`config.mk`:
```
export PLATFORM = asap7
export DESIGN_NAME = keypad_scan_fifo_flat
export DESIGN_NICKNAME = d
export VERILOG_FILES = /design/src/rtl/kbd_pkg.sv /design/src/rtl/keypad_scan_fifo_if.sv /design/src/rtl/key_fifo.sv /design/src/rtl/keypad_scan_fifo.sv /design/src/flat_wrapper.sv
export SDC_FILE = /design/constraint.sdc
export NUM_CORES = 1
export LEC_CHECK = 0
export ABC_AREA = 1
export BUFFER_PORTS_ARGS = -buffer_cell BUFx4_ASAP7_75t_R
export CORE_ASPECT_RATIO = 2
export CORE_UTILIZATION = 55
export CORNER = BC
export CTS_CLUSTER_SIZE = 12
export DETAILED_ROUTE_END_ITERATION = 16
export PLACE_DENSITY = 0.84
export RECOVER_POWER = 50
export SYNTH_ARGS = -nofsm -noshare
export SYNTH_HDL_FRONTEND = slang
export SYNTH_SLANG_ARGS = --single-unit
```
`constraint.sdc`:
```
# times in ps, capacitances in fF
create_clock -name clock -period 300 [get_ports clock]
set_clock_uncertainty 5 [all_clocks]
set_input_delay 30 -clock clock [delete_from_list [all_inputs] [get_ports clock]]
set_output_delay 30 -clock clock [all_outputs]
set_load 10 [all_outputs]
```
`src/rtl/kbd_pkg.sv`:
```
// ---------------------------------------------------------------------------
// kbd_pkg
// Shared definitions for the keypad scanner that sits in the CPU keyboard
// window at base address 0xFFFFFC10.
//   - Register byte offsets inside the window (DATA, STATUS, CONTROL).
//   - CONTROL register bit positions.
//   - Scanner FSM state encoding.
// ---------------------------------------------------------------------------
package kbd_pkg;

    // Byte offsets inside the keyboard window.
    localparam logic [2:0] KBD_DATA   = 3'h0;
    localparam logic [2:0] KBD_STATUS = 3'h2;
    localparam logic [2:0] KBD_CTRL   = 3'h4;

    // CONTROL bit positions. Only irq_en is stored; the other two are
    // write-1 pulses and always read back as 0.
    localparam int CTRL_IRQ_EN  = 0;
    localparam int CTRL_CLR_OVF = 1;
    localparam int CTRL_FLUSH   = 2;

    typedef enum logic [2:0] {
        IDLE     = 3'd0,
        DEBOUNCE = 3'd1,
        SCAN     = 3'd2,
        PUSH     = 3'd3,
        RELEASE  = 3'd4
    } kbd_state_t;

endpackage

```
`src/rtl/keypad_scan_fifo_if.sv`:
```
// ---------------------------------------------------------------------------
// keypad_scan_fifo_if
// CPU I/O bus as seen by the keyboard window.
//   read_enable       read strobe, one cycle per access
//   write_enable      write strobe, one cycle per access
//   address           byte offset inside the window
//   write_data        write data
//   read_data_output  read data, combinational from address while strobed
//   interrupt         level interrupt request
// Handshake: there is no ready/valid pair. Every access is a single-cycle
// strobe that the peripheral always accepts; a read returns its data in the
// same cycle and any side effect (FIFO pop) takes place on the closing edge.
// ---------------------------------------------------------------------------
interface keypad_scan_fifo_if;
    logic        read_enable;
    logic        write_enable;
    logic [2:0]  address;
    logic [15:0] write_data;
    logic [15:0] read_data_output;
    logic        interrupt;

    modport master (
        output read_enable, write_enable, address, write_data,
        input  read_data_output, interrupt
    );

    modport slave (
        input  read_enable, write_enable, address, write_data,
        output read_data_output, interrupt
    );
endinterface

```
`src/rtl/key_fifo.sv`:
```
// ---------------------------------------------------------------------------
// key_fifo
// Small synchronous FIFO for key codes with combinational head output.
//   clock, reset  system clock, asynchronous active-high reset
//   push, din     write request and data (ignored when full unless popping)
//   pop           read request (ignored when empty)
//   flush         empties the FIFO; overrides a simultaneous push
//   dout          head entry (valid when !empty)
//   empty, full   status flags
//   count         number of stored entries
// Pointers carry one extra wrap bit so full and empty are distinguished
// without a separate counter.
// ---------------------------------------------------------------------------
module key_fifo #(
    parameter int WIDTH = 8,
    parameter int DEPTH = 4
) (
    input  logic                     clock,
    input  logic                     reset,
    input  logic                     push,
    input  logic                     pop,
    input  logic                     flush,
    input  logic [WIDTH-1:0]         din,
    output logic [WIDTH-1:0]         dout,
    output logic                     empty,
    output logic                     full,
    output logic [$clog2(DEPTH):0]   count
);
    localparam int AW = $clog2(DEPTH);

    logic [WIDTH-1:0] mem [DEPTH];
    logic [AW:0]      wr_ptr;
    logic [AW:0]      rd_ptr;
    logic             do_push;
    logic             do_pop;

    assign empty = (wr_ptr == rd_ptr);
    assign full  = (wr_ptr[AW] != rd_ptr[AW]) && (wr_ptr[AW-1:0] == rd_ptr[AW-1:0]);
    assign count = wr_ptr - rd_ptr;
    assign dout  = mem[rd_ptr[AW-1:0]];

    // When full, a push is still accepted if the head leaves on the same
    // edge: the new entry lands in the slot that is being vacated.
    assign do_pop  = pop && !empty;
    assign do_push = push && (!full || do_pop);

    always_ff @(posedge clock or posedge reset) begin
        if (reset) begin
            wr_ptr <= '0;
            rd_ptr <= '0;
        end else if (flush) begin
            wr_ptr <= '0;
            rd_ptr <= '0;
        end else begin
            if (do_push) wr_ptr <= wr_ptr + 1'b1;
            if (do_pop)  rd_ptr <= rd_ptr + 1'b1;
        end
    end

    always_ff @(posedge clock) begin
        if (do_push && !flush) mem[wr_ptr[AW-1:0]] <= din;
    end
endmodule

```
`src/rtl/keypad_scan_fifo.sv`:
```
// ---------------------------------------------------------------------------
// keypad_scan_fifo
// ROWS x COLS matrix keypad scanner with press/release debounce, a key-code
// FIFO and a bus register window.
//   clock, reset   system clock, asynchronous active-high reset
//   bus            CPU I/O bus (slave side): DATA / STATUS / CONTROL
//   column         keypad columns, active-low, already synchronised
//   row            keypad row drive, active-low
//   fsm_state      current scanner state, for observation
// Code of a key = row_index * COLS + column_index.
// ---------------------------------------------------------------------------
module keypad_scan_fifo
    import kbd_pkg::*;
#(
    parameter int ROWS            = 4,
    parameter int COLS            = 4,
    parameter int DEBOUNCE_CYCLES = 1000,
    parameter int FIFO_DEPTH      = 4
) (
    input  logic               clock,
    input  logic               reset,
    keypad_scan_fifo_if.slave  bus,
    input  logic [COLS-1:0]    column,
    output logic [ROWS-1:0]    row,
    output kbd_state_t         fsm_state
);
    localparam int CW = $clog2(DEBOUNCE_CYCLES + 1);
    localparam int RW = $clog2(ROWS);
    localparam logic [CW-1:0] CNT_LAST = CW'(DEBOUNCE_CYCLES - 1);
    localparam logic [RW-1:0] ROW_LAST = RW'(ROWS - 1);

    kbd_state_t      state, state_next;
    logic [CW-1:0]   cnt, cnt_next;
    logic [RW-1:0]   r, r_next;
    logic            settle, settle_next;   // 1 on the sampling cycle of a row
    logic [7:0]      code, code_next;

    logic            any_low;
    logic [7:0]      col_idx;
    logic            fifo_push;

    logic            fifo_pop;
    logic            fifo_flush;
    logic [7:0]      fifo_dout;
    logic            fifo_empty;
    logic            fifo_full;
    logic [$clog2(FIFO_DEPTH):0] fifo_count;
    logic [3:0]      count_lo;

    logic            irq_en;
    logic            overflow;
    logic            ctrl_wr;
    logic            clr_ovf;
    logic            overflow_set;

    assign fsm_state = state;
    assign any_low   = ~&column;

    // Priority encoder: lowest-index low column wins when several keys of
    // the same row are down.
    always_comb begin
        col_idx = 8'd0;
        for (int c = COLS - 1; c >= 0; c--) begin
            if (!column[c]) col_idx = 8'(c);
        end
    end

    // ---------------- FSM: state register ----------------
    always_ff @(posedge clock or posedge reset) begin
        if (reset) begin
            state  <= IDLE;
            cnt    <= '0;
            r      <= '0;
            settle <= 1'b0;
            code   <= '0;
        end else begin
            state  <= state_next;
            cnt    <= cnt_next;
            r      <= r_next;
            settle <= settle_next;
            code   <= code_next;
        end
    end

    // ---------------- FSM: next state ----------------
    always_comb begin
        state_next  = state;
        cnt_next    = cnt;
        r_next      = r;
        settle_next = settle;
        code_next   = code;
        case (state)
            IDLE: begin
                if (any_low) begin
                    state_next = DEBOUNCE;
                    cnt_next   = '0;
                end
            end
            DEBOUNCE: begin
                if (!any_low) begin
                    state_next = IDLE;
                end else if (cnt == CNT_LAST) begin
                    state_next  = SCAN;
                    r_next      = '0;
                    settle_next = 1'b0;
                end else begin
                    cnt_next = cnt + 1'b1;
                end
            end
            SCAN: begin
                // First cycle of a row lets the lines settle; second samples.
                if (!settle) begin
                    settle_next = 1'b1;
                end else begin
                    settle_next = 1'b0;
                    if (any_low) begin
                        code_next  = 8'(32'(r) * COLS + 32'(col_idx));
                        state_next = PUSH;
                    end else if (r == ROW_LAST) begin
                        // Key vanished before its row was reached.
                        state_next = IDLE;
                    end else begin
                        r_next = r + 1'b1;
                    end
                end
            end
            PUSH: begin
                state_next = RELEASE;
                cnt_next   = '0;
            end
            RELEASE: begin
                // Every key must be up for the full window; any low column
                // restarts it, so a held key never produces a second code.
                if (any_low) begin
                    cnt_next = '0;
                end else if (cnt == CNT_LAST) begin
                    state_next = IDLE;
                end else begin
                    cnt_next = cnt + 1'b1;
                end
            end
            default: state_next = IDLE;
        endcase
    end

    // ---------------- FSM: outputs ----------------
    always_comb begin
        row       = '0;
        fifo_push = 1'b0;
        case (state)
            SCAN:    row = ~(ROWS'(1) << r);
            PUSH:    fifo_push = 1'b1;
            default: ;
        endcase
    end

    // ---------------- FIFO ----------------
    assign ctrl_wr    = bus.write_enable && (bus.address == KBD_CTRL);
    assign fifo_flush = ctrl_wr && bus.write_data[CTRL_FLUSH];
    assign clr_ovf    = ctrl_wr && bus.write_data[CTRL_CLR_OVF];
    assign fifo_pop   = bus.read_enable && (bus.address == KBD_DATA) && !fifo_empty;

    key_fifo #(
        .WIDTH (8),
        .DEPTH (FIFO_DEPTH)
    ) u_fifo (
        .clock (clock),
        .reset (reset),
        .push  (fifo_push),
        .pop   (fifo_pop),
        .flush (fifo_flush),
        .din   (code),
        .dout  (fifo_dout),
        .empty (fifo_empty),
        .full  (fifo_full),
        .count (fifo_count)
    );

    // A code is lost only when it arrives at a full FIFO that is neither
    // draining nor being flushed on the same edge.
    assign overflow_set = fifo_push && fifo_full && !fifo_pop && !fifo_flush;
    assign count_lo     = 4'(fifo_count);

    // ---------------- control / status registers ----------------
    always_ff @(posedge clock or posedge reset) begin
        if (reset) begin
            irq_en   <= 1'b0;
            overflow <= 1'b0;
        end else begin
            if (ctrl_wr) irq_en <= bus.write_data[CTRL_IRQ_EN];
            // A new overflow takes priority over a clear on the same edge.
            if (overflow_set)  overflow <= 1'b1;
            else if (clr_ovf)  overflow <= 1'b0;
        end
    end

    logic unused_write_bits;
    assign unused_write_bits = ^bus.write_data[15:3];

    always_comb begin
        bus.read_data_output = 16'd0;
        if (bus.read_enable) begin
            case (bus.address)
                KBD_DATA:   bus.read_data_output = fifo_empty ? 16'd0 : {8'd0, fifo_dout};
                KBD_STATUS: bus.read_data_output = {8'd0, count_lo, 1'b0, overflow,
                                                    fifo_full, ~fifo_empty};
                KBD_CTRL:   bus.read_data_output = {15'd0, irq_en};
                default:    bus.read_data_output = 16'd0;
            endcase
        end
    end

    assign bus.interrupt = irq_en & ~fifo_empty;

endmodule

```
`src/flat_wrapper.sv`:
```
// flat-port wrapper written by rule: the top's interface ports become plain ports
module keypad_scan_fifo_flat import kbd_pkg::*;
#(
    parameter int ROWS            = 4,
    parameter int COLS            = 4,
    parameter int DEBOUNCE_CYCLES = 1000,
    parameter int FIFO_DEPTH      = 4
)
  (clock, reset, column, row, fsm_state, bus_read_enable, bus_write_enable, bus_address, bus_write_data, bus_read_data_output, bus_interrupt);
  keypad_scan_fifo_if bus_i ();
  input  logic clock;
  input  logic reset;
  input  logic [COLS-1:0] column;
  output logic [ROWS-1:0] row;
  output kbd_state_t fsm_state;
  input wire logic [$bits(bus_i.read_enable)-1:0] bus_read_enable;
  input wire logic [$bits(bus_i.write_enable)-1:0] bus_write_enable;
  input wire logic [$bits(bus_i.address)-1:0] bus_address;
  input wire logic [$bits(bus_i.write_data)-1:0] bus_write_data;
  output wire logic [$bits(bus_i.read_data_output)-1:0] bus_read_data_output;
  output wire logic [$bits(bus_i.interrupt)-1:0] bus_interrupt;
  assign bus_i.read_enable = bus_read_enable;
  assign bus_i.write_enable = bus_write_enable;
  assign bus_i.address = bus_address;
  assign bus_i.write_data = bus_write_data;
  assign bus_read_data_output = bus_i.read_data_output;
  assign bus_interrupt = bus_i.interrupt;
  keypad_scan_fifo #(.ROWS(ROWS), .COLS(COLS), .DEBOUNCE_CYCLES(DEBOUNCE_CYCLES), .FIFO_DEPTH(FIFO_DEPTH)) u_core (.clock(clock), .reset(reset), .bus(bus_i), .column(column), .row(row), .fsm_state(fsm_state));
endmodule
```
==> results of run 1 <==
==> cell families (layout without fill, tap and decap cells) <==
family | count (synthesis) | count (layout)
AND/OR/NAND/NOR | 162 | 162
AO/OA/AOI/OAI | 96 | 96
adder cells (fa/ha/maj) | 1 | 1
buffers and inverters | 77 | 101
XOR/XNOR | 7 | 7
other | 2 | 37
flip-flops | 44 | 44
==> power by group <==
part           switching [W]  internal (W)
registers          0.0000753      0.000334
logic               0.000591      0.000325
clock network      0.0000781     0.0000527
==> worst max-delay path, delay by kind of cell, from the launching register on <==
family          cells  cell delay, ps
compound gates      1              18
buf+inv             2              40
simple gates        3              53
flops               1              64
xor+xnor            1              36
==> layout make-up <==
cell class | instances | area [sq um] | share of cell area, %
timing repair buffer | 33 | 3.19 | 5.85
multi-input combinational | 266 | 28.1 | 51.5
sequential | 44 | 15.3 | 28.0
tie | 37 | 1.62 | 2.97
clock buffer | 6 | 0.627 | 1.15
inverter | 60 | 2.74 | 5.02
tap | 96 | 2.80 | 5.13
clock inverter | 2 | 0.175 | 0.321
==> cell usage in the layout (no fill, tap or decap), drive strengths merged <==
| master | netlist | final |
|---|---|---|
| AO21 | 28 | 28 |
| OAI21 | 26 | 26 |
| AND3 | 5 | 5 |
| NAND3 | 16 | 16 |
| INV | 60 | 62 |
| XOR2 | 4 | 4 |
| BUF | 17 | 39 |
| DFFHQN | 16 | 16 |
| NOR2 | 73 | 73 |
| DFFASRHQN | 28 | 28 |
| OR2 | 2 | 2 |
| XNOR2 | 3 | 3 |
| FA | 1 | 1 |
| AND2 | 15 | 15 |
| NOR3 | 5 | 5 |
| AOI21 | 32 | 32 |
| OA21 | 8 | 8 |
| NAND2 | 43 | 43 |
| OR3 | 3 | 3 |
| AOI22 | 1 | 1 |
| TIEHI | 1 | 28 |
| TIELO | 1 | 9 |
| OAI22 | 1 | 1 |
==> metrics by stage <==
step,util (%),instances
final,64.4,544
after global routing,64.4,544
after CTS,64.7,543
after detailed placement,63.6,534
after global placement,63.6,534
after floorplan,-,424
==> sequential cells by signal, indices dropped and copies added (netlist names) <==
register / cells
u_core.irq_en: 1
u_core.fsm_state: 3
u_core.u_fifo.wr_ptr: 3
u_core.r: 2
u_core.u_fifo.mem: 16
u_core.code: 4
u_core.settle: 1
u_core.u_fifo.rd_ptr: 3
u_core.cnt: 10
u_core.overflow: 1
==> how the worst min path moves through the flow <==
stage          cells past startpoint               to              start
6_report                           3  u_core.overflow  bus_write_data[1]
5_1_grt                            3  u_core.overflow  bus_write_data[1]
4_1_cts                            3  u_core.overflow  bus_write_data[1]
3_5_place_dp                       1   u_core.code[1]     u_core.code[1]
3_3_place_gp                       1   u_core.code[1]     u_core.code[1]
2_1_floorplan                      1    u_core.irq_en  bus_write_data[0]
==> per-layer routing <==
layer	track usage (%)	part of all wire (%)
M2	13.4	30
M4	1.54	4.2
M6	0	0
M5	2.72	3.0
M3	21.9	63
M7	0	0
==> what timing repair did <==
action / in CTS / in global routing
hold endpoints to repair: 1 / 0
setup endpoints to repair: 0 / 2
hold buffers: 1 / 0
setup buffers: 0 / 1
==> flow_metrics.py, run 1 <==
metrics = {
    "final_layout": {
        "nNetsFinal": 475,
        "num_antenna_cells": 0,
        "drive_above_1_share_pct": 19.4,
        "fillers": 472,
        "finalInstanceArea_sq_um": 54.6,
        "area_growth_pct": 14.0,
    },
    "synth": {
        "synthXorXnorAreaFrac_pct": 2.35,
        "ys_warn_count": 1,
        "netlist_area_sq_um": 47.9,
        "synth_compound_area_share_pct": 21.6,
        "synth-seq-cells": 44,
        "ys.flop_type": "DFFASRHQNx1",
        "postSynthCellCount": 389,
        "avgSynthCellArea_sq_um": 0.123,
        "synth_cell_type_count": 33,
        "ys_seq_area_share_pct": 31.9,
        "synth_commonest_cells": "61 x NOR2x1, 55 x INVx1, 42 x NAND2x1, 32 x AOI21x1",
        "synthArstFlopShare_pct": 63.6,
        "synth-simple-area-share_pct": 34.7,
        "yosys.area.top_type": "DFFASRHQNx1",
        "synth_comb_area_leader": "simple AND/OR/NAND/NOR gates",
        "yosysMostFrequentCell": "NOR2x1",
        "synth_area_leaders": "DFFASRHQNx1 22%, NOR2x1 11%, DFFHQNx1 9.7%, AOI21x1 7.8%, NAND2x1 7.7%",
        "synth_top_cell_area_share_pct": 22.2,
        "synthAdderAreaFrac_pct": 0.426,
    },
    "critical_path": {
        "crit_type": "flip-flop to primary output",
        "end_kind": "primary output",
        "crit_top_cell": "NAND2x1",
        "cp_cell_sequence": "XOR2x2 -> NOR2x2 -> NAND2x1 -> NAND2x1 -> INVx1 -> OA21x2 -> BUFx4",
        "cp.required_ps": 265,
        "crit_slowest_cell": "DFFASRHQNx1",
        "arrival_ps": 257,
        "reg2reg_to": "u_core.cnt[7]",
        "crit_start": "u_core.u_fifo.wr_ptr[1]",
        "endpoint": "bus_read_data_output[3]",
        "critPathMaxFanout": 6,
        "startpoint_type": "flip-flop",
        "worst_path_largest_cell_delay_ps": 64,
        "rr_startpoint": "u_core.fsm_state[2]",
        "r2r_cells": 8,
        "ff2ff_setup_slack_ps": 40,
    },
    "sta": {
        "rsz0062_at_grt": "no",
        "finalSetupTns_ps": 0,
        "period_needed_ps": 292,
        "timing.final.ws_setup_ps": 8.35,
        "tightest_slew_ps": 178,
        "relSlewSlack_pct": 44.3,
        "clock.fmax_ghz": 3.43,
        "fin_crit_sh_pct": 97.2,
        "hold_viol": 0,
        "maxSlewViolCount": 0,
        "holdWs_ps": 2.17,
        "setup_viol": 0,
    },
    "detailed_routing": {
        "drt-vias-per-instance": 5.87,
        "wl_m4_microns": 35,
        "vias": 3193,
        "finalWirelength_microns": 839,
        "wl_m3_microns": 528,
        "wl_per_cell_microns": 1.54,
        "wl_m2_microns": 249,
        "drc": 0,
        "dr.pass1.iters": 3,
        "drtIter0Drc": 26,
        "ant_nets": 0,
    },
    "clocking": {
        "cts_resized": 0,
        "htree_levels": 2,
        "clkTransAtPathRegs_ps": 18,
        "cts_tree": "done",
        "clockRootBuffer": "BUFx4",
        "cts_buffers": 5,
        "clkSinkCount": 44,
        "clk_latency_ps": 45,
        "cts_buffer_depth": 2,
    },
    "power": {
        "power.total_w": 0.00146,
        "p_per_area_nw_per_um2": 26700,
        "leakage_nw": 27.7,
        "ir_worst_vdd_uv": 4690,
    },
    "placement": {
        "placed_area_sq_um": 53.9,
        "pre_cts_ws_ps": 53.4,
        "io_buffers": 28,
        "dp_hpwl_microns": 707,
        "gp_congestion": 0.534,
    },
    "run_status": {
        "run_status": "complete, no violations",
    },
    "floorplanning": {
        "io_pins": 51,
        "die_w_microns": 8.60,
        "chipHeight_microns": 15.2,
        "die_area_sq_um": 131,
        "coreArea_sq_um": 84.7,
        "rows": 48,
        "initial_core_util_pct": 56.5,
    },
    "grt": {
        "grt_pass1_wl_microns": 1400,
        "grtUsageTotal_pct": 8.33,
        "grt_pass1_vias": 3169,
        "overflow": 0,
        "grt_max_degree": 29,
    },
    "run": {
        "max_cap_violations": 0,
    },
    "min_path": {
        "hp-class": "input port to flip-flop",
    },
}
Note: power is estimated with default switching activity, not from simulation.
==> run 2, diff against run 1 <==
CORE_UTILIZATION = 53   (was 55)
PLACE_DENSITY = 0.85   (was 0.84)
SLEW_MARGIN = 20   (was unset)
clock period = 235 ps   (was 300 ps; I/O delays follow)
==> flow_metrics.py, run 2 (synthesis results as in run 1) <==
metrics = {
    "run_status": {
        "run_status": "complete, but fails checks",
        "violations": "negative setup slack",
    },
    "final_layout": {
        "area_growth_pct": 21.5,
        "final_cells": 573,
        "num_antenna_cells": 0,
        "largest_register_ffs": 16,
        "drive_above_1_share_pct": 26.3,
        "nNetsFinal": 502,
        "fillers": 476,
        "mostFrequentLayoutCell": "NOR2x1",
        "finalInstanceArea_sq_um": 58.2,
        "final_cell_mix": "60 x NOR2x1, 51 x INVx1, 41 x NAND2x1",
    },
    "sta": {
        "tightest_slew_ps": 95.7,
        "period_needed_ps": 238,
        "clock.fmax_ghz": 4.20,
        "maxSlewViolCount": 0,
        "timing.final.ws_setup_ps": -3.09,
        "relSlewSlack_pct": 70.1,
        "finalSetupTns_ps": -6.58,
        "fin_crit_sh_pct": 101,
        "setup_viol": 4,
        "rsz0062_at_grt": "yes",
        "hold_viol": 0,
    },
    "detailed_routing": {
        "finalWirelength_microns": 901,
        "drtIter0Drc": 40,
        "drt-vias-per-instance": 5.85,
        "dr.pass1.iters": 4,
        "drc": 0,
        "vias": 3351,
        "ant_nets": 0,
        "wl_per_cell_microns": 1.57,
    },
    "clocking": {
        "htree_levels": 2,
        "cts_tree": "done",
        "clkTransAtPathRegs_ps": 20,
        "clkSinkCount": 44,
        "cts_buffers": 5,
        "cts_buffer_depth": 2,
        "clockRootBuffer": "BUFx4",
        "clk_latency_ps": 44,
    },
    "floorplanning": {
        "die_area_sq_um": 135,
        "rows": 49,
        "initial_core_util_pct": 54.5,
        "coreArea_sq_um": 87.9,
        "io_pins": 51,
        "chipHeight_microns": 15.4,
        "die_w_microns": 8.72,
    },
    "power": {
        "p_per_area_nw_per_um2": 35500,
        "p_int_w": 0.00106,
        "switching_share_pct": 48.7,
        "leakage_nw": 31.6,
        "p_clk_share_pct": 10.6,
        "combPwrFrac_pct": 65.1,
        "p_switching_w": 0.00101,
        "seq_power_share_pct": 24.3,
        "power.total_w": 0.00207,
        "ir_worst_vdd_uv": 7550,
    },
    "critical_path": {
        "r2r_cells": 9,
        "critPathMaxFanout": 5,
        "reg2reg_to": "u_core.cnt[4]",
        "rr_startpoint": "u_core.fsm_state[2]",
        "crit_top_cell": "BUFx6f",
        "cp_cell_sequence": "BUFx3 -> BUFx6f -> NOR2x2 -> FAx1 -> AND3x1 -> BUFx6f",
        "worst_path_largest_cell_delay_ps": 48,
        "startpoint_type": "flip-flop",
        "ff2ff_setup_slack_ps": 11,
        "end_kind": "primary output",
        "arrival_ps": 210,
        "crit_type": "flip-flop to primary output",
        "crit_slowest_cell": "DFFASRHQNx1",
        "cp.required_ps": 207,
    },
    "placement": {
        "dp_hpwl_microns": 714,
        "gp_congestion": 0.546,
        "placed_area_sq_um": 54.7,
        "dp_cells": 544,
        "io_buffers": 28,
    },
    "min_path": {
        "hold_path_end": "u_core.irq_en",
        "holdPathStages": 3,
        "min_from": "bus_write_data[0]",
        "hp-class": "input port to flip-flop",
    },
    "grt": {
        "grt_pass1_wl_microns": 1530,
        "grtUsageTotal_pct": 8.65,
        "grt_pass1_vias": 3488,
        "grt_max_degree": 29,
        "overflow": 0,
    },
    "run": {
        "max_cap_violations": 0,
    },
}
run 2: stage by stage:
stage                     utilization [%]  worst slack [ps]  hold slack, ps
after floorplan                         -              9.39            21.4
after global placement               62.2              21.1            33.5
after detailed placement             62.2              19.0            34.6
after CTS                            66.1             -1.46            2.19
after global routing                 66.2             -8.81            1.71
final                                66.2             -3.09            2.92
run 2: repair_timing:
item	in CTS	in global routing
resized for setup	22	3
cloned	1	0
endpoints found under the hold margin	2	0
pin swaps	6	6
hold buffers	2	0
setup buffers	16	2
setup endpoints to repair	9	6
run 2: layout make-up:
type	instances	area, sq um	area share (%)
inverters	60	2.89	4.96
tie cells	37	1.62	2.78
clock inverters	2	0.190	0.326
clock buffers	6	0.948	1.63
repair buffers	60	6.04	10.4
multi-input cells	266	28.4	48.7
well taps	98	2.86	4.91
flip-flops and latches	44	15.3	26.3
run 2: power by group through the flow:
stage,logic [W],registers (W),clock network [W]
after floorplan,0.00108,0.000507,0
after CTS,0.00134,0.000504,0.000222
after global placement,0.00120,0.000527,0
after detailed placement,0.00121,0.000530,0
after global routing,0.00140,0.000510,0.000228
final,0.00135,0.000503,0.000219
run 2: how the worst max path moves through the flow:
| stage | from | endpoint | cells past startpoint |
|---|---|---|---|
| final | u_core.u_fifo.rd_ptr[0] | bus_read_data_output[5] | 6 |
| after global routing | u_core.u_fifo.rd_ptr[0] | bus_read_data_output[5] | 6 |
| after CTS | u_core.u_fifo.wr_ptr[0] | bus_read_data_output[2] | 7 |
| after detailed placement | u_core.fsm_state[2] | u_core.u_fifo.mem[1][0] | 7 |
| after global placement | u_core.fsm_state[2] | u_core.u_fifo.mem[1][2] | 7 |
| after floorplan | u_core.u_fifo.wr_ptr[1] | bus_read_data_output[1] | 6 |
run 2: metal layers:
layer	wire [microns]	vias to the layer above	part of all wire [%]	track usage (%)
M7	0	-	0	0
M6	0	0	0	0
M5	41	0	4.6	3.49
M4	35	34	3.9	1.58
M3	564	131	63	22.0
M2	259	1841	29	13.9
M1	-	1345	-	-
run 2: critical path, delay by kind of cell, from the launching register on:
family,cells,cell delay [ps]
adders and majority gates,1,34
buffers and inverters,3,52
DFF,1,48
and+or+nand+nor,2,31
==> run 3, diff against run 2 <==
SKIP_CTS_REPAIR_TIMING = 1   (was unset)
==> flow_metrics.py, run 3 (synthesis results as in run 1) <==
metrics = {
    "clocking": {
        "clkSinkCount": 44,
        "cts_tree": "done",
        "clkTransAtPathRegs_ps": 20,
        "clockRootBuffer": "BUFx4",
        "htree_levels": 2,
        "cts_buffer_depth": 2,
        "clk_latency_ps": 44,
        "cts_buffers": 5,
    },
    "sta": {
        "relSlewSlack_pct": 69.0,
        "setup_viol": 6,
        "period_needed_ps": 243,
        "finalSetupTns_ps": -26.7,
        "timing.final.ws_setup_ps": -8.30,
        "tightest_slew_ps": 99.2,
        "maxSlewViolCount": 0,
        "fin_crit_sh_pct": 104,
        "clock.fmax_ghz": 4.11,
        "holdWs_ps": 3.13,
        "hold_viol": 0,
        "rsz0062_at_grt": "yes",
    },
    "critical_path": {
        "cp.required_ps": 207,
        "crit_type": "flip-flop to primary output",
        "startpoint_type": "flip-flop",
        "ff2ff_setup_slack_ps": 5,
        "critPathMaxFanout": 3,
        "arrival_ps": 215,
        "end_kind": "primary output",
    },
    "detailed_routing": {
        "finalWirelength_microns": 887,
        "wl_per_cell_microns": 1.55,
        "drtIter0Drc": 23,
        "drt-vias-per-instance": 5.76,
        "dr.pass1.iters": 4,
        "vias": 3305,
        "drc": 0,
        "ant_nets": 0,
    },
    "power": {
        "ir_worst_vdd_uv": 7690,
        "p_clk_share_pct": 10.5,
        "seq_power_share_pct": 24.1,
        "p_int_w": 0.00107,
        "combPwrFrac_pct": 65.4,
        "leakage_nw": 31.6,
        "p_switching_w": 0.00101,
        "p_per_area_nw_per_um2": 35700,
        "switching_share_pct": 48.7,
    },
    "placement": {
        "gp_congestion": 0.546,
        "placed_area_sq_um": 54.7,
        "dp_hpwl_microns": 714,
        "io_buffers": 28,
    },
    "grt": {
        "grtUsageTotal_pct": 8.16,
        "grt_max_degree": 29,
        "grt_pass1_vias": 3317,
        "grt_pass1_wl_microns": 1450,
        "overflow": 0,
    },
    "floorplanning": {
        "rows": 49,
        "die_w_microns": 8.72,
        "chipHeight_microns": 15.4,
        "coreArea_sq_um": 87.9,
        "die_area_sq_um": 135,
        "initial_core_util_pct": 54.5,
        "io_pins": 51,
    },
    "final_layout": {
        "fillers": 481,
        "final_cell_mix": "60 x NOR2x1, 51 x INVx1, 42 x NAND2x1",
        "area_growth_pct": 21.7,
        "finalInstanceArea_sq_um": 58.2,
        "nNetsFinal": 503,
        "num_antenna_cells": 0,
        "drive_above_1_share_pct": 26.5,
        "mostFrequentLayoutCell": "NOR2x1",
        "largest_register_ffs": 16,
    },
    "run_status": {
        "violations": "negative setup slack",
        "run_status": "complete, but fails checks",
    },
    "run": {
        "max_cap_violations": 0,
    },
    "min_path": {
        "hp-class": "input port to flip-flop",
    },
}
## run 3: cell count changes in the layout (fill, tap and decap cells not counted)
cell	delta
NOR3x2	+1
INVx3	-1
NAND2x1	+1
BUFx3	+2
INVx2	+1
NOR3x1	-1
BUFx6f	-1
BUFx4	-1
NAND2x2	-1
BUFx2	+1
## run 3: through the flow
| step | power (W) | instances | setup slack, ps | utilization (%) |
|---|---|---|---|---|
| 2_1_floorplan | 0.00159 | 424 | 9.39 | - |
| 3_3_place_gp | 0.00172 | 544 | 21.1 | 62.2 |
| 3_5_place_dp | 0.00174 | 544 | 19.0 | 62.2 |
| 4_1_cts | 0.00196 | 552 | -27.4 | 63.5 |
| 5_1_grt | 0.00215 | 574 | -12.4 | 66.3 |
| 6_report | 0.00208 | 574 | -8.30 | 66.3 |
## run 3: power groups by stage
stage / Combinational, W / Sequential (W) / Clock (W)
final: 0.00136 / 0.000501 / 0.000218
after global routing: 0.00141 / 0.000508 / 0.000228
after CTS: 0.00121 / 0.000520 / 0.000222
after detailed placement: 0.00121 / 0.000530 / 0
after global placement: 0.00120 / 0.000527 / 0
after floorplan: 0.00108 / 0.000507 / 0
## run 3: final timing paths
kind | from | endpoint | depth (start not counted)
worst max-delay path | u_core.u_fifo.rd_ptr[1] | bus_read_data_output[2] | 7
worst min-delay path | bus_write_data[0] | u_core.irq_en | 3
worst max register to register | u_core.fsm_state[2] | u_core.u_fifo.mem[1][2] | 9
worst min register to register | u_core.code[1] | u_core.code[1] | 1
max in group asynchronous | reset | u_core.code[3] | 3
min in group asynchronous | reset | u_core.cnt[0] | 3
## run 3: final cells by class
| class | count | area [sq um] | area share, % |
|---|---|---|---|
| flip-flops and latches | 44 | 15.3 | 26.2 |
| multi-input cells | 266 | 28.4 | 48.8 |
| clock buffers | 6 | 0.948 | 1.63 |
| inverters | 60 | 2.87 | 4.93 |
| tie cells | 37 | 1.62 | 2.78 |
| repair buffers | 61 | 6.04 | 10.4 |
| well taps | 98 | 2.86 | 4.91 |
| clock inverters | 2 | 0.190 | 0.325 |
## run 3: worst max-delay path, cell delays in order, from the launching register on
cell	delay (ps)
DFFASRHQNx1	48
XOR2x2	34
NOR2x2	14
NAND2x2	15
NAND2x1	12
BUFx3	17
OAI22x1	10
BUFx6f	19
## run 3: routing by layer
metal	global-route usage (%)	wire length [microns]	up-vias
M7	0	0	-
M2	13.2	258	1828
M4	1.61	37	31
M1	-	-	1346
M6	0	0	0
M3	20.8	557	100
M5	3.10	34	0
